Note: the PDK is modified. The flow below ran on IHP SG13G2 with a modified .lib file, in which the cells' delays, pin capacitances and power were randomly rescaled. The results are therefore not those of the original IHP SG13G2. The other PDK files (.lef, .gds, wire RC) are unchanged.

==> src/rtl/datapath_pkg.sv <==
// rtl/datapath_pkg.sv - shared types and constants for the datapath controller
// Contents: opcode_e, state_e with its ST_* constants, ALU codes, and the uop_t micro-op bundle.
package datapath_pkg;

   typedef enum logic [2:0] {
      OP_NOP  = 3'b000,
      OP_CLR  = 3'b001,
      OP_MOVM = 3'b010,
      OP_MOV  = 3'b011,
      OP_ADC  = 3'b100,
      OP_SBC  = 3'b101,
      OP_IL6  = 3'b110,
      OP_IL7  = 3'b111
   } opcode_e;

   typedef logic [1:0] state_e;
   localparam state_e ST_INIT = 2'd0;
   localparam state_e ST_RUN  = 2'd1;
   localparam state_e ST_MOV2 = 2'd2;

   localparam logic [2:0] ALU_ADC   = 3'b000;
   localparam logic [2:0] ALU_SBC   = 3'b001;
   localparam logic [2:0] ALU_PASSB = 3'b010;

   // Operand index 3 names the accumulator A.
   localparam logic [1:0] REG_A = 2'd3;

   typedef struct packed {
      logic       clr;
      logic [3:0] ce;
      logic [2:0] w;
      logic [1:0] sel;
      logic [2:0] s;
   } uop_t;

endpackage

==> src/rtl/datapath_ctrl_instr_decode.sv <==
// rtl/datapath_ctrl_instr_decode.sv - combinational decode of one instruction into micro-ops
// Ports: instr (in, 8) {op, dst, kind, idx}; uop1/uop2 (out) first and second micro-op;
//        is_macro (out) two micro-ops needed; illegal (out) instruction must be discarded.
module instr_decode
   import datapath_pkg::*;
(
   input  logic [7:0] instr,
   output uop_t       uop1,
   output uop_t       uop2,
   output logic       is_macro,
   output logic       illegal
);

   opcode_e    op;
   logic [1:0] dst;
   logic       kind;
   logic [1:0] idx;

   assign op   = opcode_e'(instr[7:5]);
   assign dst  = instr[4:3];
   assign kind = instr[2];
   assign idx  = instr[1:0];

   always_comb begin
      uop1     = '0;
      uop2     = '0;
      is_macro = 1'b0;
      illegal  = 1'b0;
      case (op)
         OP_NOP: ;
         OP_CLR:  uop1.clr = 1'b1;
         OP_MOVM: uop1.ce  = 4'b0111;
         OP_MOV: begin
            if (kind) begin
               // Only R[k] <- M[k] is wired; dst==idx with dst!=A also rules out M[3].
               if (dst == REG_A || idx != dst) begin
                  illegal = 1'b1;
               end else begin
                  uop1.ce = 4'b0001 << dst;
               end
            end else if (dst != idx) begin
               if (dst == REG_A) begin
                  uop1.ce  = 4'b1000;
                  uop1.sel = idx;
                  uop1.s   = ALU_PASSB;
               end else if (idx == REG_A) begin
                  uop1.ce = 4'b0001 << dst;
                  uop1.w  = 3'b001 << dst;
               end else begin
                  // Register-to-register goes through A; A ends up holding the source.
                  uop1.ce  = 4'b1000;
                  uop1.sel = idx;
                  uop1.s   = ALU_PASSB;
                  uop2.ce  = 4'b0001 << dst;
                  uop2.w   = 3'b001 << dst;
                  is_macro = 1'b1;
               end
            end
         end
         OP_ADC, OP_SBC: begin
            if (kind || idx == REG_A) begin
               illegal = 1'b1;
            end else begin
               uop1.ce  = 4'b1000;
               uop1.sel = idx;
               uop1.s   = (op == OP_ADC) ? ALU_ADC : ALU_SBC;
            end
         end
         default: illegal = 1'b1;
      endcase
   end

endmodule

==> src/rtl/datapath_ctrl.sv <==
// rtl/datapath_ctrl.sv - control unit issuing registered micro-ops to the 4-bit datapath
// Ports: clk, clr_i (sync active-high reset); instr_i/instr_valid_i/instr_ready_o instruction handshake;
//        dp_clr_o, dp_ce_o, dp_w_o, dp_sel_o, dp_s_o datapath controls; busy_o not in RUN; err_o illegal pulse.
module datapath_ctrl
   import datapath_pkg::*;
#(
   parameter int INIT_CLR_CYCLES = 1,
   parameter int IW              = 8
) (
   input  logic          clk,
   input  logic          clr_i,
   input  logic [IW-1:0] instr_i,
   input  logic          instr_valid_i,
   output logic          instr_ready_o,
   output logic          dp_clr_o,
   output logic [3:0]    dp_ce_o,
   output logic [2:0]    dp_w_o,
   output logic [1:0]    dp_sel_o,
   output logic [2:0]    dp_s_o,
   output logic          busy_o,
   output logic          err_o
);

   localparam int CW = (INIT_CLR_CYCLES > 1) ? $clog2(INIT_CLR_CYCLES) : 1;

   state_e        state;
   logic [CW-1:0] clr_cnt;
   uop_t          uop2_hold;
   uop_t          out_q;

   uop_t dec_uop1;
   uop_t dec_uop2;
   logic dec_macro;
   logic dec_illegal;
   logic accept;

   instr_decode u_decode (
      .instr    (instr_i),
      .uop1     (dec_uop1),
      .uop2     (dec_uop2),
      .is_macro (dec_macro),
      .illegal  (dec_illegal)
   );

   assign instr_ready_o = (state == ST_RUN);
   assign busy_o        = (state != ST_RUN);
   assign accept        = instr_valid_i && instr_ready_o;

   always_ff @(posedge clk) begin
      if (clr_i) begin
         state     <= ST_INIT;
         clr_cnt   <= '0;
         uop2_hold <= '0;
         out_q     <= '0;
         out_q.clr <= 1'b1;
         err_o     <= 1'b0;
      end else begin
         // Any cycle without an issued micro-op leaves the datapath idle.
         out_q <= '0;
         err_o <= 1'b0;
         case (state)
            ST_INIT: begin
               if (clr_cnt == CW'(INIT_CLR_CYCLES - 1)) begin
                  state <= ST_RUN;
               end else begin
                  clr_cnt   <= clr_cnt + CW'(1);
                  out_q.clr <= 1'b1;
               end
            end
            ST_RUN: begin
               if (accept) begin
                  out_q <= dec_uop1;
                  err_o <= dec_illegal;
                  if (dec_macro) begin
                     state     <= ST_MOV2;
                     uop2_hold <= dec_uop2;
                  end
               end
            end
            ST_MOV2: begin
               out_q <= uop2_hold;
               state <= ST_RUN;
            end
            default: state <= ST_INIT;
         endcase
      end
   end

   assign dp_clr_o = out_q.clr;
   assign dp_ce_o  = out_q.ce;
   assign dp_w_o   = out_q.w;
   assign dp_sel_o = out_q.sel;
   assign dp_s_o   = out_q.s;

endmodule
==> config.mk <==
export PLATFORM = ihp-sg13g2
export DESIGN_NAME = datapath_ctrl
export DESIGN_NICKNAME = d
export VERILOG_FILES = /design/src/rtl/datapath_pkg.sv /design/src/rtl/datapath_ctrl_instr_decode.sv /design/src/rtl/datapath_ctrl.sv
export SDC_FILE = /design/constraint.sdc
export NUM_CORES = 1
export LEC_CHECK = 0
export ABC_AREA = 1
export BUFFER_PORTS_ARGS = -buffer_cell sg13g2_buf_2
export CORE_AREA = 22 22 108 145
export DETAILED_ROUTE_END_ITERATION = 7
export DIE_AREA = 0 0 130 167
export LIB_FILES = /design/modified/sg13g2_stdcell_typ_1p20V_25C.lib
export PLACE_DENSITY = 0.48
export SETUP_SLACK_MARGIN = 0.5
export SYNTH_ARGS = -nofsm -noshare
export SYNTH_HDL_FRONTEND = slang
export SYNTH_HIERARCHICAL = 1
export SYNTH_SLANG_ARGS = --single-unit
==> constraint.sdc <==
create_clock -name clk -period 2.9 [get_ports clk]
set_input_delay 0.29 -clock clk [delete_from_list [all_inputs] [get_ports clk]]
set_output_delay 0.29 -clock clk [all_outputs]
set_load 0.01 [all_outputs]
==> ihp-sg13g2_excerpts/config.mk <==
# Excerpt of ihp-sg13g2/config.mk
# The design's config.mk overrides what is set with ?=.
export DONT_USE_CELLS += \
sg13g2_lgcp_1 \
sg13g2_sighold \
sg13g2_slgcp_1 \
sg13g2_dfrbp_2
export CORE_MARGIN ?= 17.5
export PLACE_DENSITY ?= 0.65
export MIN_ROUTING_LAYER    ?= Metal2
export MAX_ROUTING_LAYER    ?= Metal5
==> ihp-sg13g2_excerpts/tech.lef <==
# Excerpt of ihp-sg13g2/lef/sg13g2_tech.lef
LAYER Metal1
  TYPE ROUTING ;
  DIRECTION HORIZONTAL ;
  PITCH 0.42 ;
  WIDTH 0.16 ;
END Metal1
LAYER Metal2
  TYPE ROUTING ;
  DIRECTION VERTICAL ;
  PITCH 0.48 ;
  WIDTH 0.20 ;
END Metal2
LAYER Metal3
  TYPE ROUTING ;
  DIRECTION HORIZONTAL ;
  PITCH 0.42 ;
  WIDTH 0.20 ;
END Metal3
LAYER Metal4
  TYPE ROUTING ;
  DIRECTION VERTICAL ;
  PITCH 0.48 ;
  WIDTH 0.20 ;
END Metal4
LAYER Metal5
  TYPE ROUTING ;
  DIRECTION HORIZONTAL ;
  PITCH 0.42 ;
  WIDTH 0.20 ;
END Metal5
# Excerpt of ihp-sg13g2/lef/sg13g2_stdcell.lef
SITE CoreSite
  CLASS CORE ;
  SIZE 0.48 BY 3.78 ;
END CoreSite
==> ihp-sg13g2_excerpts/setRC.tcl <==
# Excerpt of ihp-sg13g2/setRC.tcl
# kohm/um and pF/um, for estimates until the routed wires are extracted.
set_layer_rc -layer Metal2 -resistance 2.53519E-03 -capacitance 1.69121E-04
set_layer_rc -layer Metal3 -resistance 1.54329E-03 -capacitance 1.82832E-04
set_layer_rc -layer Metal4 -resistance 6.31424E-04 -capacitance 1.66454E-04
set_layer_rc -layer Metal5 -resistance 6.84051E-04 -capacitance 8.57431E-05
set_wire_rc -signal -resistance 2.07259E-03 -capacitance 1.73072E-04
set_wire_rc -clock -resistance 2.48603E-03 -capacitance 1.44812E-04
==> ihp-sg13g2_excerpts/modified/cells.lib <==
/* modified .lib (not the original values) */
/* An excerpt, not the whole library; the values are the modified ones that the flow read. It holds,
   for a selection of cell families, the type with the most instances after synthesis of the first
   run. It also covers part of the worst setup path after synthesis of the first run. Some of that
   path's arcs have their delay table, with only the index points near the path's slews and loads.
   Further tables are examples, with their first few index points only. Everything else is left out.
   */
/* /design/modified/sg13g2_stdcell_typ_1p20V_25C.lib (modified) */
library (sg13g2_stdcell_typ_1p20V_25C) {
  delay_model : table_lookup;
  capacitive_load_unit (1,pf);
  leakage_power_unit : "1pW";
  time_unit : "1ns";
  voltage_unit : "1V";
  input_threshold_pct_fall : 50;
  input_threshold_pct_rise : 50;
  nom_voltage : 1.2;
  output_threshold_pct_fall : 50;
  output_threshold_pct_rise : 50;
  slew_lower_threshold_pct_fall : 20;
  slew_lower_threshold_pct_rise : 20;
  slew_upper_threshold_pct_fall : 80;
  slew_upper_threshold_pct_rise : 80;
  power_lut_template (POWER_7x7ds1) {
    variable_1 : input_transition_time;
    variable_2 : total_output_net_capacitance;
  }
  lu_table_template (TIMING_DELAY_7x7ds1) {
    variable_1 : input_net_transition;
    variable_2 : total_output_net_capacitance;
  }
  power_lut_template (passive_POWER_7x1ds1) {
    variable_1 : input_transition_time;
  }
  cell (sg13g2_a21oi_1) {
    area : 9.072;
    cell_leakage_power : 184.308;
    pin (Y) {
      direction : "output";
      function : "!((A1*A2)+B1)";
      timing () {
        related_pin : "A1";
        timing_sense : negative_unate;
        timing_type : combinational;
        cell_rise (TIMING_DELAY_7x7ds1) {
          index_1 ("0.0186, 0.0966, 0.174");
          index_2 ("0.001, 0.0234, 0.039");
          values ( \
            "0.055354, 0.21087, 0.317108", \
            "0.0857244, 0.249171, 0.35591", \
            "0.102349, 0.281373, 0.389471" \
          );
        }
      }
    }
    pin (A1) {
      direction : "input";
      capacitance : 0.00379754;
    }
    pin (A2) {
      direction : "input";
      capacitance : 0.00384236;
    }
    pin (B1) {
      direction : "input";
      capacitance : 0.00362665;
    }
  }
  cell (sg13g2_and2_1) {
    area : 9.072;
    cell_leakage_power : 271.092;
    pin (X) {
      direction : "output";
      function : "(A*B)";
      timing () {
        related_pin : "A";
        timing_sense : positive_unate;
        timing_type : combinational;
        cell_rise (TIMING_DELAY_7x7ds1) {
          index_1 ("0.0966, 0.174, 0.3294");
          index_2 ("0.001, 0.0234");
          values ( \
            "0.092578, 0.15815", \
            "0.112434, 0.178783", \
            "0.140498, 0.209589" \
          );
        }
      }
    }
    pin (A) {
      direction : "input";
      capacitance : 0.00251713;
    }
    pin (B) {
      direction : "input";
      capacitance : 0.00251076;
    }
  }
  cell (sg13g2_buf_1) {
    area : 7.2576;
    cell_leakage_power : 195.261;
    pin (X) {
      direction : "output";
      function : "A";
    }
    pin (A) {
      direction : "input";
      capacitance : 0.0027387;
    }
  }
  cell (sg13g2_buf_8) {
    area : 23.5872;
    pin (X) {
      direction : "output";
      function : "A";
      timing () {
        related_pin : "A";
        timing_sense : positive_unate;
        timing_type : combinational;
        cell_rise (TIMING_DELAY_7x7ds1) {
          index_1 ("0.0966, 0.174");
          index_2 ("0.001, 0.1872");
          values ( \
            "0.0918049, 0.164341", \
            "0.11591, 0.190371" \
          );
        }
      }
    }
    pin (A) {
      direction : "input";
      capacitance : 0.0103646;
    }
  }
  cell (sg13g2_dfrbpq_1) {
    area : 48.9888;
    cell_leakage_power : 1281.4;
    pin (Q) {
      direction : "output";
      function : "IQ";
      timing () {
        related_pin : "CLK";
        timing_sense : non_unate;
        timing_type : rising_edge;
        cell_rise (TIMING_DELAY_7x7ds1) {
          index_1 ("0.0186, 0.0966");
          index_2 ("0.001, 0.0234, 0.039");
          values ( \
            "0.134428, 0.190538, 0.22779", \
            "0.166739, 0.223344, 0.260695" \
          );
        }
      }
    }
    pin (CLK) {
      direction : "input";
      capacitance : 0.00396064;
      internal_power () {
        rise_power (passive_POWER_7x1ds1) {
          index_1 ("0.0186, 0.0966");
          values ( \
            "0.0109363, 0.0105539" \
          );
        }
      }
    }
    pin (D) {
      direction : "input";
      capacitance : 0.00203006;
    }
    pin (RESET_B) {
      direction : "input";
      capacitance : 0.00727392;
    }
    ff (IQ,IQN) {
      clear : "RESET_B'";
      clocked_on : "CLK";
      next_state : "D";
    }
  }
  cell (sg13g2_inv_1) {
    area : 5.4432;
    cell_leakage_power : 112.776;
    pin (Y) {
      direction : "output";
      function : "!(A)";
    }
    pin (A) {
      direction : "input";
      capacitance : 0.0028101;
    }
  }
  cell (sg13g2_inv_4) {
    area : 10.8864;
    pin (Y) {
      direction : "output";
      function : "!(A)";
      timing () {
        related_pin : "A";
        timing_sense : negative_unate;
        timing_type : combinational;
        cell_rise (TIMING_DELAY_7x7ds1) {
          index_1 ("0.0186, 0.0966, 0.174");
          index_2 ("0.001, 0.0936, 0.156");
          values ( \
            "0.020052, 0.101292, 0.153379", \
            "0.0372792, 0.152189, 0.206292", \
            "0.0455651, 0.192408, 0.253014" \
          );
        }
      }
    }
    pin (A) {
      direction : "input";
      capacitance : 0.0109967;
    }
  }
  cell (sg13g2_nand2_1) {
    area : 7.2576;
    cell_leakage_power : 100.745;
    pin (Y) {
      direction : "output";
      function : "!(A*B)";
      internal_power () {
        related_pin : "B";
        rise_power (POWER_7x7ds1) {
          index_1 ("0.0186, 0.0966, 0.174");
          index_2 ("0.001, 0.0234");
          values ( \
            "0.00147698, 0.00158869", \
            "0.00136147, 0.00148561", \
            "0.00144956, 0.00143892" \
          );
        }
      }
    }
    pin (A) {
      direction : "input";
      capacitance : 0.00337654;
    }
    pin (B) {
      direction : "input";
      capacitance : 0.0034844;
    }
  }
  cell (sg13g2_nand3_1) {
    area : 9.072;
    pin (Y) {
      direction : "output";
      function : "!(A*B*C)";
      timing () {
        related_pin : "A";
        timing_sense : negative_unate;
        timing_type : combinational;
        cell_fall (TIMING_DELAY_7x7ds1) {
          index_1 ("0.0186, 0.0966");
          index_2 ("0.001, 0.0234, 0.039");
          values ( \
            "0.0483226, 0.198267, 0.300637", \
            "0.0763627, 0.238789, 0.341741" \
          );
        }
      }
    }
    pin (A) {
      direction : "input";
      capacitance : 0.00336933;
    }
    pin (B) {
      direction : "input";
      capacitance : 0.0035211;
    }
    pin (C) {
      direction : "input";
      capacitance : 0.00348563;
    }
  }
  cell (sg13g2_nor2_2) {
    area : 10.8864;
    pin (Y) {
      direction : "output";
      function : "!(A+B)";
      timing () {
        related_pin : "A";
        timing_sense : negative_unate;
        timing_type : combinational;
        cell_rise (TIMING_DELAY_7x7ds1) {
          index_1 ("0.0966, 0.174, 0.3294");
          index_2 ("0.001, 0.0234");
          values ( \
            "0.0577099, 0.125946", \
            "0.0686232, 0.147872", \
            "0.08155, 0.182604" \
          );
        }
      }
    }
    pin (A) {
      direction : "input";
      capacitance : 0.00684792;
    }
    pin (B) {
      direction : "input";
      capacitance : 0.0066131;
    }
  }
  cell (sg13g2_nor3_1) {
    area : 9.072;
    cell_leakage_power : 162.594;
    pin (Y) {
      direction : "output";
      function : "!(A+B+C)";
      internal_power () {
        related_pin : "C";
        rise_power (POWER_7x7ds1) {
          index_1 ("0.0186, 0.0966");
          index_2 ("0.001, 0.0234, 0.039");
          values ( \
            "0.00277085, 0.00307564, 0.00306964", \
            "0.00264493, 0.00287553, 0.0028896" \
          );
        }
      }
    }
    pin (A) {
      direction : "input";
      capacitance : 0.00355296;
    }
    pin (B) {
      direction : "input";
      capacitance : 0.00356627;
    }
    pin (C) {
      direction : "input";
      capacitance : 0.00342054;
    }
  }
  cell (sg13g2_nor3_2) {
    area : 16.3296;
    pin (Y) {
      direction : "output";
      function : "!(A+B+C)";
      timing () {
        related_pin : "A";
        timing_sense : negative_unate;
        timing_type : combinational;
        cell_rise (TIMING_DELAY_7x7ds1) {
          index_1 ("0.174, 0.3294");
          index_2 ("0.001, 0.0468, 0.078");
          values ( \
            "0.100993, 0.297719, 0.424544", \
            "0.11825, 0.333779, 0.462669" \
          );
        }
      }
    }
    pin (A) {
      direction : "input";
      capacitance : 0.00679643;
    }
    pin (B) {
      direction : "input";
      capacitance : 0.00678712;
    }
    pin (C) {
      direction : "input";
      capacitance : 0.00657478;
    }
  }
  cell (sg13g2_o21ai_1) {
    area : 9.072;
    cell_leakage_power : 154.501;
    pin (Y) {
      direction : "output";
      function : "!((A1+A2)*B1)";
      timing () {
        related_pin : "A1";
        timing_sense : negative_unate;
        timing_type : combinational;
        cell_rise (TIMING_DELAY_7x7ds1) {
          index_1 ("0.0186, 0.0966");
          index_2 ("0.001, 0.0234");
          values ( \
            "0.0755309, 0.252699", \
            "0.107744, 0.289316" \
          );
        }
      }
    }
    pin (A1) {
      direction : "input";
      capacitance : 0.0032704;
    }
    pin (A2) {
      direction : "input";
      capacitance : 0.00324038;
    }
    pin (B1) {
      direction : "input";
      capacitance : 0.00311334;
    }
  }
  cell (sg13g2_tiehi) {
    area : 7.2576;
    cell_leakage_power : 85.9378;
    pin (L_HI) {
      direction : "output";
      function : "1";
    }
  }
  cell (sg13g2_xnor2_1) {
    area : 14.5152;
    cell_leakage_power : 231.773;
    pin (Y) {
      direction : "output";
      function : "!(A^B)";
      timing () {
        related_pin : "A";
        timing_sense : non_unate;
        timing_type : combinational;
        cell_rise (TIMING_DELAY_7x7ds1) {
          index_1 ("0.0186, 0.0966, 0.174");
          index_2 ("0.001, 0.0234, 0.039");
          values ( \
            "0.0467806, 0.160317, 0.237658", \
            "0.0704665, 0.187981, 0.265636", \
            "0.0851806, 0.211876, 0.290201" \
          );
        }
      }
    }
    pin (A) {
      direction : "input";
      capacitance : 0.00601532;
    }
    pin (B) {
      direction : "input";
      capacitance : 0.00544449;
    }
  }
}
# results with the modified .lib
Cells and area after synthesis of the first run, for the excerpt's cell types --
Instances and area:
- nor3_1 | number 48, area 435.5 sq um
- dfrbpq_1 | number 29, area 1420.7 sq um
- nand2_1 | number 26, area 188.7 sq um
- inv_1 | number 19, area 103.4 sq um
- buf_1 | number 12, area 87.1 sq um
- nand3_1 | number 6, area 54.4 sq um
- nor2_2 | number 3, area 32.7 sq um
- and2_1 | number 3, area 27.2 sq um
- xnor2_1 | number 2, area 29.0 sq um
- inv_4 | number 2, area 21.8 sq um
- a21oi_1 | number 2, area 18.1 sq um
- o21ai_1 | number 2, area 18.1 sq um
- buf_8 | number 1, area 23.6 sq um
- nor3_2 | number 1, area 16.3 sq um
- tiehi | number 1, area 7.3 sq um
- types not in the excerpt (10) | number 60, area 522.5 sq um
- all cells | number 217, area 3006.5 sq um

Cell delays on the worst setup path before layout of the first run --
Ideal clock, no wire load.
Launch: path type input to register, input arrival 0.2900 ns
Arc by arc:
- inv_4 | timing arc A -> Y, edges fall -> rise, slew at the input 0.0000 ns, output load 0.0106 pF, cell delay 0.0235 ns, arrival at the output 0.3135 ns
- nand3_1 | timing arc A -> Y, edges rise -> fall, slew at the input 0.0183 ns, output load 0.0231 pF, cell delay 0.1959 ns, arrival at the output 0.5094 ns
- nor3_2 | timing arc A -> Y, edges fall -> rise, slew at the input 0.2290 ns, output load 0.0089 pF, cell delay 0.1422 ns, arrival at the output 0.6516 ns
- and2_1 | timing arc A -> X, edges rise -> rise, slew at the input 0.0976 ns, output load 0.0070 pF, cell delay 0.1103 ns, arrival at the output 0.7619 ns
- nand2_2 | timing arc B -> Y, edges rise -> fall, slew at the input 0.0413 ns, output load 0.0277 pF, cell delay 0.1108 ns, arrival at the output 0.8727 ns
- nor2_2 | timing arc A -> Y, edges fall -> rise, slew at the input 0.1022 ns, output load 0.0211 pF, cell delay 0.1206 ns, arrival at the output 0.9932 ns
- buf_8 | timing arc A -> X, edges rise -> rise, slew at the input 0.1000 ns, output load 0.0353 pF, cell delay 0.1062 ns, arrival at the output 1.0995 ns
- nor2_1 | timing arc B -> Y, edges rise -> fall, slew at the input 0.0337 ns, output load 0.0033 pF, cell delay 0.0294 ns, arrival at the output 1.1289 ns
- nor3_1 | timing arc C -> Y, edges fall -> rise, slew at the input 0.0226 ns, output load 0.0020 pF, cell delay 0.0602 ns, arrival at the output 1.1890 ns
At the end point: data arrival time 1.1890 ns, data required time 2.7878 ns, path slack 1.5988 ns

# results with the modified .lib
==> out/results.tsv, run 1 <==
metric	value	unit
grt-ovfl-total	0	
cts.sinks	29	
cp-end-kind	register	
required	3.03	ns
top_layer_used	Metal4	
timing.rr.end	uop2_hold[9]	
hold_start	clr_i	
syn_area	0.00301	sq mm
synth_area_leaders	dfrbpq_1, nor3_1, nor2_1, nand2_1, nor2b_1	
crit_path_max_fanout	8	
timing.rr.start	state[1]	
worst-setup-path-type	primary input to register	
finalHoldViolations	0	
drive_gt1_share	17.4	%
fin_worst_skew	0.00719	ns
p_int	0.000657	W
clockBufferDepth	2	
yosys_warnings	4	
syn_to_final_growth	18.2	%
antenna_found_initial	0	
rsz0062_at_grt	false	
finalPower	0.000823	W
ant_nets	0	
fp.dieW	130	um
dr.pass1.iters	4	
arrival	1.55	ns
synth_top_cell_by_area	dfrbpq_1	
initial_core_util	28.9	%
ys_types	25	
initialDrtViolationCount	65	
cts_resized	0	
power_frac_comb	6.2	%
io_buffers	26	
place_congestion	0.488	
multi_input_comb_area	0.00123	sq mm
startpoint_type	primary input	
slew_headroom	88.5	%
synth_cells	217	
core_area	0.0104	sq mm
dieHeight	167	um
wl_metal2	3.11	mm
ys.flop_type	dfrbpq_1	
finalWirelength	5.35	mm
power_density	232	mW/mm^2
fin_nets	291	
grt_max_degree	9	
syn_area_per_cell	13.9	sq um
grt_usage	3.81	%
hp-class	primary input to register	
tns	0	ns
seqPwrFrac	65.5	%
outcome	completed	
clock_latency	0.24	ns
diodes	0	
layout_commonest_cell	nor3_1	
io_pins	27	
cts_hold_buf	0	
leakage	654	nW
drv_fanout	0	
cts_buffers	9	
hold_depth	2	
die_area	0.0217	sq mm
route.metal3.wl	2.10	mm
layout.area.seq	0.00142	sq mm
setup_violations	0	
dp_cells	269	
via_per_inst	4.99	
period_minus_slack	1.42	ns
worst_hold_path.endpoint	uop2_hold[0]	
drv_cap	0	
peakVddDrop	1860	uV
post-cts-setup-buffers	0	
reg2reg_depth	7	
n_fill_cell	734	
cts_tree	built	
drcViolationCount	0	
power.share.clock	28.3	%
grt_pass1_vias	1427	
rrSetupSlack	1.81	ns
num_tap_cells	0	
wl_metal4	140	um
grt_pass1_wl	8.88	mm
ys_seq_area_share	47.3	%
instances_no_fill	281	
hpwl	4.29	mm
cts.clk_slew.worst_paths	0.04	ns
p_switching	0.000166	W
slew_viol_final	0	
final_cell_mix	nor3_1, nor2_1, dfrbpq_1, tiehi	
fin_crit_sh	48.8	%
worst_slew_pin_slew	0.288	ns
via_count	1403	
cts-root-buf	buf_4	
clock.fmax	707	MHz
hold_ws	0.214	ns
synth_top_area_share	47.3	%
htreeDepth	3	
row_count	32	
switching_share	20.1	%
synth_seq_cells	29	
post_drt_wl_per_cell	19.0	um
## how the worst max path moves through the flow
stage,slack [ns],startpoint,to,depth (start not counted)
2_1_floorplan,1.60,instr_i[7],uop2_hold[0],9
3_3_place_gp,1.27,instr_i[0],uop2_hold[6],10
3_5_place_dp,1.26,instr_i[0],uop2_hold[9],10
4_1_cts,1.51,instr_i[0],uop2_hold[9],10
5_1_grt,1.40,instr_i[0],uop2_hold[10],10
6_report,1.48,instr_i[0],uop2_hold[6],10
## per-stage QoR
| stage | cell area (sq um) | worst slack, ns | utilization [%] |
|---|---|---|---|
| global route | 3550 | 1.40 | 34.2 |
| detailed placement | 3380 | 1.26 | 32.5 |
| floorplan | 3260 | 1.60 | - |
| finish | 3550 | 1.48 | 34.2 |
| global placement | 3380 | 1.27 | 32.5 |
| CTS | 3550 | 1.51 | 34.2 |
## cells by family after synthesis
family | share of synthesized area (%)
xor+xnor | 0.966
compound gates | 1.69
other cells | 0.483
flops | 47.3
buf+inv | 11.2
simple gates | 38.4
## registers in the layout, summed over array words and instances (netlist names)
name and flops:
dp_w_o 3, state 2, dp_clr_o 1, dp_s_o 3, dp_sel_o 2, uop2_hold 13
err_o 1, dp_ce_o 4
## metal layers
metal / track usage [%] / vias up
Metal1: - / 790
Metal5: 0 / -
Metal2: 10.9 / 597
Metal4: 0 / 0
Metal3: 5.08 / 16
## layout make-up
type	count	area share, %
multi-input cells	143	34.7
tie cells	37	7.56
flip-flops and latches	29	40.0
repair buffers	38	9.09
inverters	22	3.73
clock buffers	12	4.90
## power groups by stage
stage	clock network (W)	logic (W)	registers, W
3_5_place_dp	0	0.0000504	0.000546
2_1_floorplan	0	0.0000355	0.000546
3_3_place_gp	0	0.0000504	0.000546
6_report	0.000233	0.0000510	0.000539
4_1_cts	0.000241	0.0000505	0.000539
5_1_grt	0.000262	0.0000577	0.000539
## Yosys cell counts, types with 3 or more instances
library cell and instances:
buf_1 12, nor3_1 48, nand3_1 6, nor2b_1 15
inv_1 19, nor2_2 3, nand2_1 26, and2_1 3
nor2_1 29, nand2_2 3, buf_2 4, buf_4 4
dfrbpq_1 29
## worst max-delay path, stage by stage
cell and delay [ns]:
buf_2 0.10, a21oi_2 0.16, inv_1 0.17, nor3_2 0.13, and2_1 0.12, nand2_2 0.07, buf_1 0.15, buf_1 0.18
nor3_1 0.13, nor3_1 0.06
Note: power is estimated with default switching activity, not from simulation.
==> inputs of run 2 (changes only) <==
clock period = 1.4 ns   (was 2.9 ns; I/O delays follow)
# results with the modified .lib
==> run 2 against run 1 <==
  * Clock power up 100%
  * Final cell count up 9.6%
  * Total power up 110%
  * Worst setup slack worse by 1.0 ns
  * Flip-flop and latch count unchanged
  * Via count up 5.3%
==> out/results.tsv, run 2 (synthesis results as in run 1) <==
metric	value	unit	change
worst_slew_pin_slew	0.257	ns	-0.0309 ns
cts_buffers	9		unchanged
setup_violations	0		unchanged
clock_latency	0.23	ns	about the same
dp_cells	271		+0.74%
instances_no_fill	308		+9.6%
syn_to_final_growth	40.8	%	
required	1.52	ns	-1.51 ns
fin_nets	318		+9.3%
layout.area.seq	0.00142	sq mm	+0.25%
clock.fmax	1070	MHz	
row_count	32		unchanged
io_pins	27		unchanged
final_cell_mix	nor3_2, tiehi, dfrbpq_1, buf_2, buf_1		
place_congestion	0.489		+0.18%
hp-class	primary input to register		
pre_cts_slack	0.0561	ns	-1.20 ns
hpwl	4.31	mm	+0.48%
outcome	completed		
hold_start	clr_i		
drv_cap	0		unchanged
timing.rr.start	state[1]		
post_drt_wl_per_cell	18.8	um	-1.1%
via_count	1478		+5.3%
finalHoldViolations	0		unchanged
slew_headroom	89.8	%	+1.2 points
crit_start	instr_i[1]		
dieHeight	167	um	unchanged
wl_metal4	231	um	+65%
slew_viol_final	0		unchanged
die_area	0.0217	sq mm	unchanged
wl_metal2	3.47	mm	+12%
antenna_found_initial	0		unchanged
fin_crit_sh	66.8	%	
fin_ws	0.465	ns	-1.02 ns
leakage	608	nW	-7.1%
crit_path_max_fanout	6		-2
multi_input_comb_area	0.00150	sq mm	+21%
initialDrtViolationCount	51		-22%
fp.dieW	130	um	unchanged
via_per_inst	4.80		-3.9%
rrSetupSlack	0.50	ns	-1.31 ns
power_density	409	mW/mm^2	+77%
reg2reg_depth	8		+1
startpoint_type	primary input		
finalPower	0.00173	W	+110%
drcViolationCount	0		unchanged
fin_worst_skew	0.00279	ns	-0.00440 ns
cts_hold_buf	0		unchanged
num_tap_cells	0		unchanged
peakVddDrop	3610	uV	+93%
hold_depth	2		unchanged
largest_register	uop2_hold		
drive_gt1_share	36.7	%	+19 points
cts-root-buf	buf_4		
largest_register_ff_count	13		unchanged
grt_max_degree	9		unchanged
timing.rr.end	uop2_hold[8]		
diodes	0		unchanged
grt_pass1_wl	8.92	mm	+0.41%
worst-setup-path-type	primary input to register		
worst_hold_path.endpoint	uop2_hold[3]		
drv_fanout	0		unchanged
finalWirelength	5.80	mm	+8.4%
dr.pass1.iters	4		unchanged
initial_core_util	28.9	%	unchanged
grt_usage	3.82	%	+0.014 points
route.metal3.wl	2.10	mm	-0.33%
n_fill_cell	705		-4.0%
htreeDepth	3		unchanged
cts_tree	built		
grt-ovfl-total	0		unchanged
ant_nets	0		unchanged
cts.sinks	29		unchanged
rsz0062_at_grt	true		
arrival	1.05	ns	-0.50 ns
tns	0	ns	unchanged
grt_pass1_vias	1458		+2.2%
period_minus_slack	0.935	ns	
io_buffers	26		unchanged
fin_util	40.7	%	+6.5 points
cts.clk_slew.worst_paths	0.04	ns	about the same
core_area	0.0104	sq mm	unchanged
cp-end-kind	register		
clockBufferDepth	2		unchanged
[run 2: worst max path at each step]
stage / end / slack, ns / depth (start not counted)
2_1_floorplan: uop2_hold[0] / 0.29 / 9
3_3_place_gp: uop2_hold[6] / 0.09 / 10
3_5_place_dp: uop2_hold[6] / 0.06 / 10
4_1_cts: uop2_hold[7] / 0.48 / 10
5_1_grt: uop2_hold[7] / 0.44 / 8
6_report: state[1] / 0.46 / 11
[run 2: per-stage QoR]
stage	cell area, sq um	hold slack [ns]
after global routing	4230	0.0265
final	4230	0.0561
after floorplan	3290	0.256
after global placement	3430	0.267
after CTS	3830	0.0481
after detailed placement	3430	0.267
[run 2: where the power goes]
part,switching [W],internal [W]
Combinational,0.0000990,0.0000480
Sequential,0.00000302,0.00112
Clock,0.000245,0.000221
Total,0.000347,0.00139
[run 2: timing repair]
action | CTS | global route
endpoints found under the setup margin | 25 | 24
pin swaps | 12 | 21
setup buffers | 16 | 9
gates resized for setup | 22 | 54
[run 2: critical path, cell delays in order]
cell     delay [ns]
buf_8          0.06
xnor2_1        0.08
and2_2         0.11
nor3_2         0.10
and2_1         0.11
nand2_2        0.08
buf_4          0.10
buf_1          0.06
buf_1          0.06
buf_1          0.06
nor3_1         0.08
[run 2: area by class of cell]
type / count / share of cell area [%]
clock buffer: 12 / 4.11
inverter: 22 / 3.60
multi-input combinational: 143 / 35.4
sequential: 29 / 33.6
tie: 37 / 6.34
timing repair buffer: 65 / 16.9
[run 2: routing by layer]
layer | track usage [%] | share of wire [%]
Metal5 | 0 | 0
Metal4 | 0 | 4.0
Metal3 | 5.11 | 36
Metal2 | 10.9 | 60
==> inputs of run 3 (changes only) <==
ABC_AREA = 0   (was 1)
CORE_AREA = 22 22 111 149   (was 22 22 108 145)
DIE_AREA = 0 0 133 171   (was 0 0 130 167)
PLACE_DENSITY = 0.5   (was 0.48)
clock period = 0.81 ns   (was 1.4 ns; I/O delays follow)
# results with the modified .lib
==> run 3 against run 2 <==
  * The flow now finishes with violations (negative setup slack)
  * Hold slack worse by 0.013 ns
  * Combinational power up 110%
  * Total power up 80%
  * Sequential share of layout area down 2.9 points
  * Sequential power up 72%
  * Clock power up 88%
  * Synthesized cell count down 7.8%
  * Global-route usage up 0.24 points
  * Die area up 4.8%
  * Critical path type unchanged
  * Critical endpoint is now uop2_hold[2]
  * Highest routed layer unchanged
==> out/results.tsv, run 3 <==
metric	value	unit	change
outcome	complete, but fails checks		
violations	negative setup slack		
grt_pass1_wl	9.69	mm	+8.6%
hpwl	4.82	mm	+12%
via_count	1503		+1.7%
ys.flop_type	dfrbpq_1		
cts.sinks	29		unchanged
final_cell_mix	buf_1, nor2b_1, buf_2, tiehi, dfrbpq_1		
tns	-0.751	ns	-0.751 ns
worst-setup-path-type	primary input to register		
dr.pass1.iters	4		unchanged
fin_nets	316		-0.63%
drcViolationCount	0		unchanged
cp-end-kind	register		
grt_pass1_vias	1588		+8.9%
clockBufferDepth	2		unchanged
crit_start	instr_i[7]		
rsz0062_at_grt	true		
antenna_found_initial	0		unchanged
syn_area	0.00324	sq mm	+7.7%
leakage	668	nW	+9.8%
period_minus_slack	0.870	ns	
crit_path_max_fanout	8		+2
io_pins	27		unchanged
synth_top_area_share	43.9	%	-3.4 points
grt_max_degree	9		unchanged
htreeDepth	3		unchanged
drv_fanout	0		unchanged
fp.dieW	133	um	+2.3%
synth_area_leaders	dfrbpq_1, nor2b_1, mux2_1, nand3b_1, a21oi_1		
pre_cts_slack	-0.340	ns	-0.396 ns
initial_core_util	29.2	%	+0.29 points
syn_to_final_growth	43.0	%	
finalHoldViolations	0		unchanged
largest_register	uop2_hold		
row_count	33		+3.1%
die_area	0.0227	sq mm	+4.8%
cts_buffers	9		unchanged
layout.area.seq	0.00142	sq mm	unchanged
ant_nets	0		unchanged
clock.fmax	1150	MHz	
cts-root-buf	buf_4		
largest_register_ff_count	13		unchanged
clock_latency	0.23	ns	about the same
core_area	0.0111	sq mm	+6.6%
ys_seq_area_share	43.9	%	-3.4 points
multi_input_comb_area	0.00157	sq mm	+4.8%
synth_most_common_cell	nor2b_1		
slew_headroom	93.7	%	+3.9 points
synth_commonest_cells	nor2b_1, dfrbpq_1, nor2_1, buf_1		
drv_cap	0		unchanged
num_tap_cells	0		unchanged
cts_tree	built		
worst_slew_pin_slew	0.159	ns	-0.0977 ns
fin_crit_sh	107	%	
hold_start	instr_valid_i		
grt_usage	4.06	%	+0.24 points
initialDrtViolationCount	64		+25%
peakVddDrop	5810	uV	+61%
place_congestion	0.474		-3.1%
synth_cells	200		-7.8%
finalWirelength	6.20	mm	+6.9%
synth_top_cell_by_area	dfrbpq_1		
placed_cell_area	0.00391	sq mm	+14%
fin_worst_skew	0.00546	ns	+0.00267 ns
hold_depth	3		+1
ys_types	30		+20%
reg2reg_depth	4		-4
arrival	0.99	ns	-0.06 ns
finalPower	0.00311	W	+80%
diodes	0		unchanged
synth_seq_cells	29		unchanged
n_fill_cell	699		-0.85%
cts.clk_slew.worst_paths	0.04	ns	about the same
hp-class	primary input to register		
grt-ovfl-total	0		unchanged
syn_area_per_cell	16.2	sq um	+17%
yosys_warnings	4		unchanged
fin_ws	-0.0600	ns	-0.525 ns
timing.rr.start	state[1]		
dieHeight	171	um	+2.4%
io_buffers	26		unchanged
startpoint_type	primary input		
power_density	672	mW/mm^2	+64%
via_per_inst	4.85		+1.0%
drive_gt1_share	30.3	%	-6.4 points
post_drt_wl_per_cell	20.0	um	+6.2%
required	0.93	ns	-0.59 ns
setup_violations	23		+23
layout_commonest_cell	buf_1		
cts_hold_buf	0		unchanged
slew_viol_final	0		unchanged
fin_area	0.00463	sq mm	+9.4%
-- run 3: cell count changes after synthesis, moves of 11 or more --
cell and change:
nor2_1 -13, mux2_1 +13, nand2_1 -22, nor3_1 -44, inv_1 -17, a21oi_1 +11
nand3b_1 +13, nor2b_1 +23
-- run 3: layout make-up --
class | count | area share, %
tie | 37 | 5.80
inverter | 3 | 0.509
sequential | 29 | 30.8
multi-input combinational | 141 | 33.9
clock buffer | 16 | 4.39
timing repair buffer | 84 | 24.6
-- run 3: final timing paths --
kind / endpoint / slack, ns
setup / recovery: uop2_hold[2] / -0.06
hold / removal: err_o / 0.04
setup reg to reg: uop2_hold[2] / -0.06
hold reg to reg: dp_ce_o[2] / 0.30
-- run 3: cell families (layout without fill, tap and decap cells) --
kind of cell	count (synthesis)	in the layout	synth area share, %
AO/OA/AOI/OAI	25	25	7.61
XOR/XNOR	5	5	2.24
buffers and inverters	28	103	8.97
flip-flops	29	29	43.9
multiplexers	13	13	7.29
other	2	37	0.448
AND/OR/NAND/NOR	98	98	29.5
-- run 3: timing repair --
item / in CTS / in global routing
pin swaps: 13 / 9
setup buffers: 9 / 1
setup endpoints to repair: 45 / 45
resized for setup: 39 / 10
-- run 3: stage by stage --
| step | utilization, % | instances | hold WS, ns |
|---|---|---|---|
| global placement | 35.3 | 284 | 0.269 |
| finish | 41.8 | 310 | 0.0431 |
| floorplan | - | 235 | 0.174 |
| CTS | 40.6 | 309 | 0.0230 |
| global route | 41.8 | 310 | 0.0368 |
| detailed placement | 35.3 | 284 | 0.273 |
-- run 3: layer usage --
metal	vias up	GRT usage [%]	routed length [um]
Metal1	855	-	-
Metal2	632	11.6	3690
Metal3	16	5.43	2390
Metal4	0	0	119
Metal5	-	0	0
-- run 3: report_power, final --
group / switching [W] / internal, W
clock: 0.000457 / 0.000422
sequential: 0.00000335 / 0.00193
combinational: 0.000169 / 0.000135
-- run 3: worst max-delay path, cell delays in order --
cell and delay (ns):
buf_16 0.05, nand2b_2 0.11, nand2b_2 0.16, nor2_2 0.07, nand2_2 0.07, nor2_2 0.12, buf_8 0.12, mux2_1 0.20
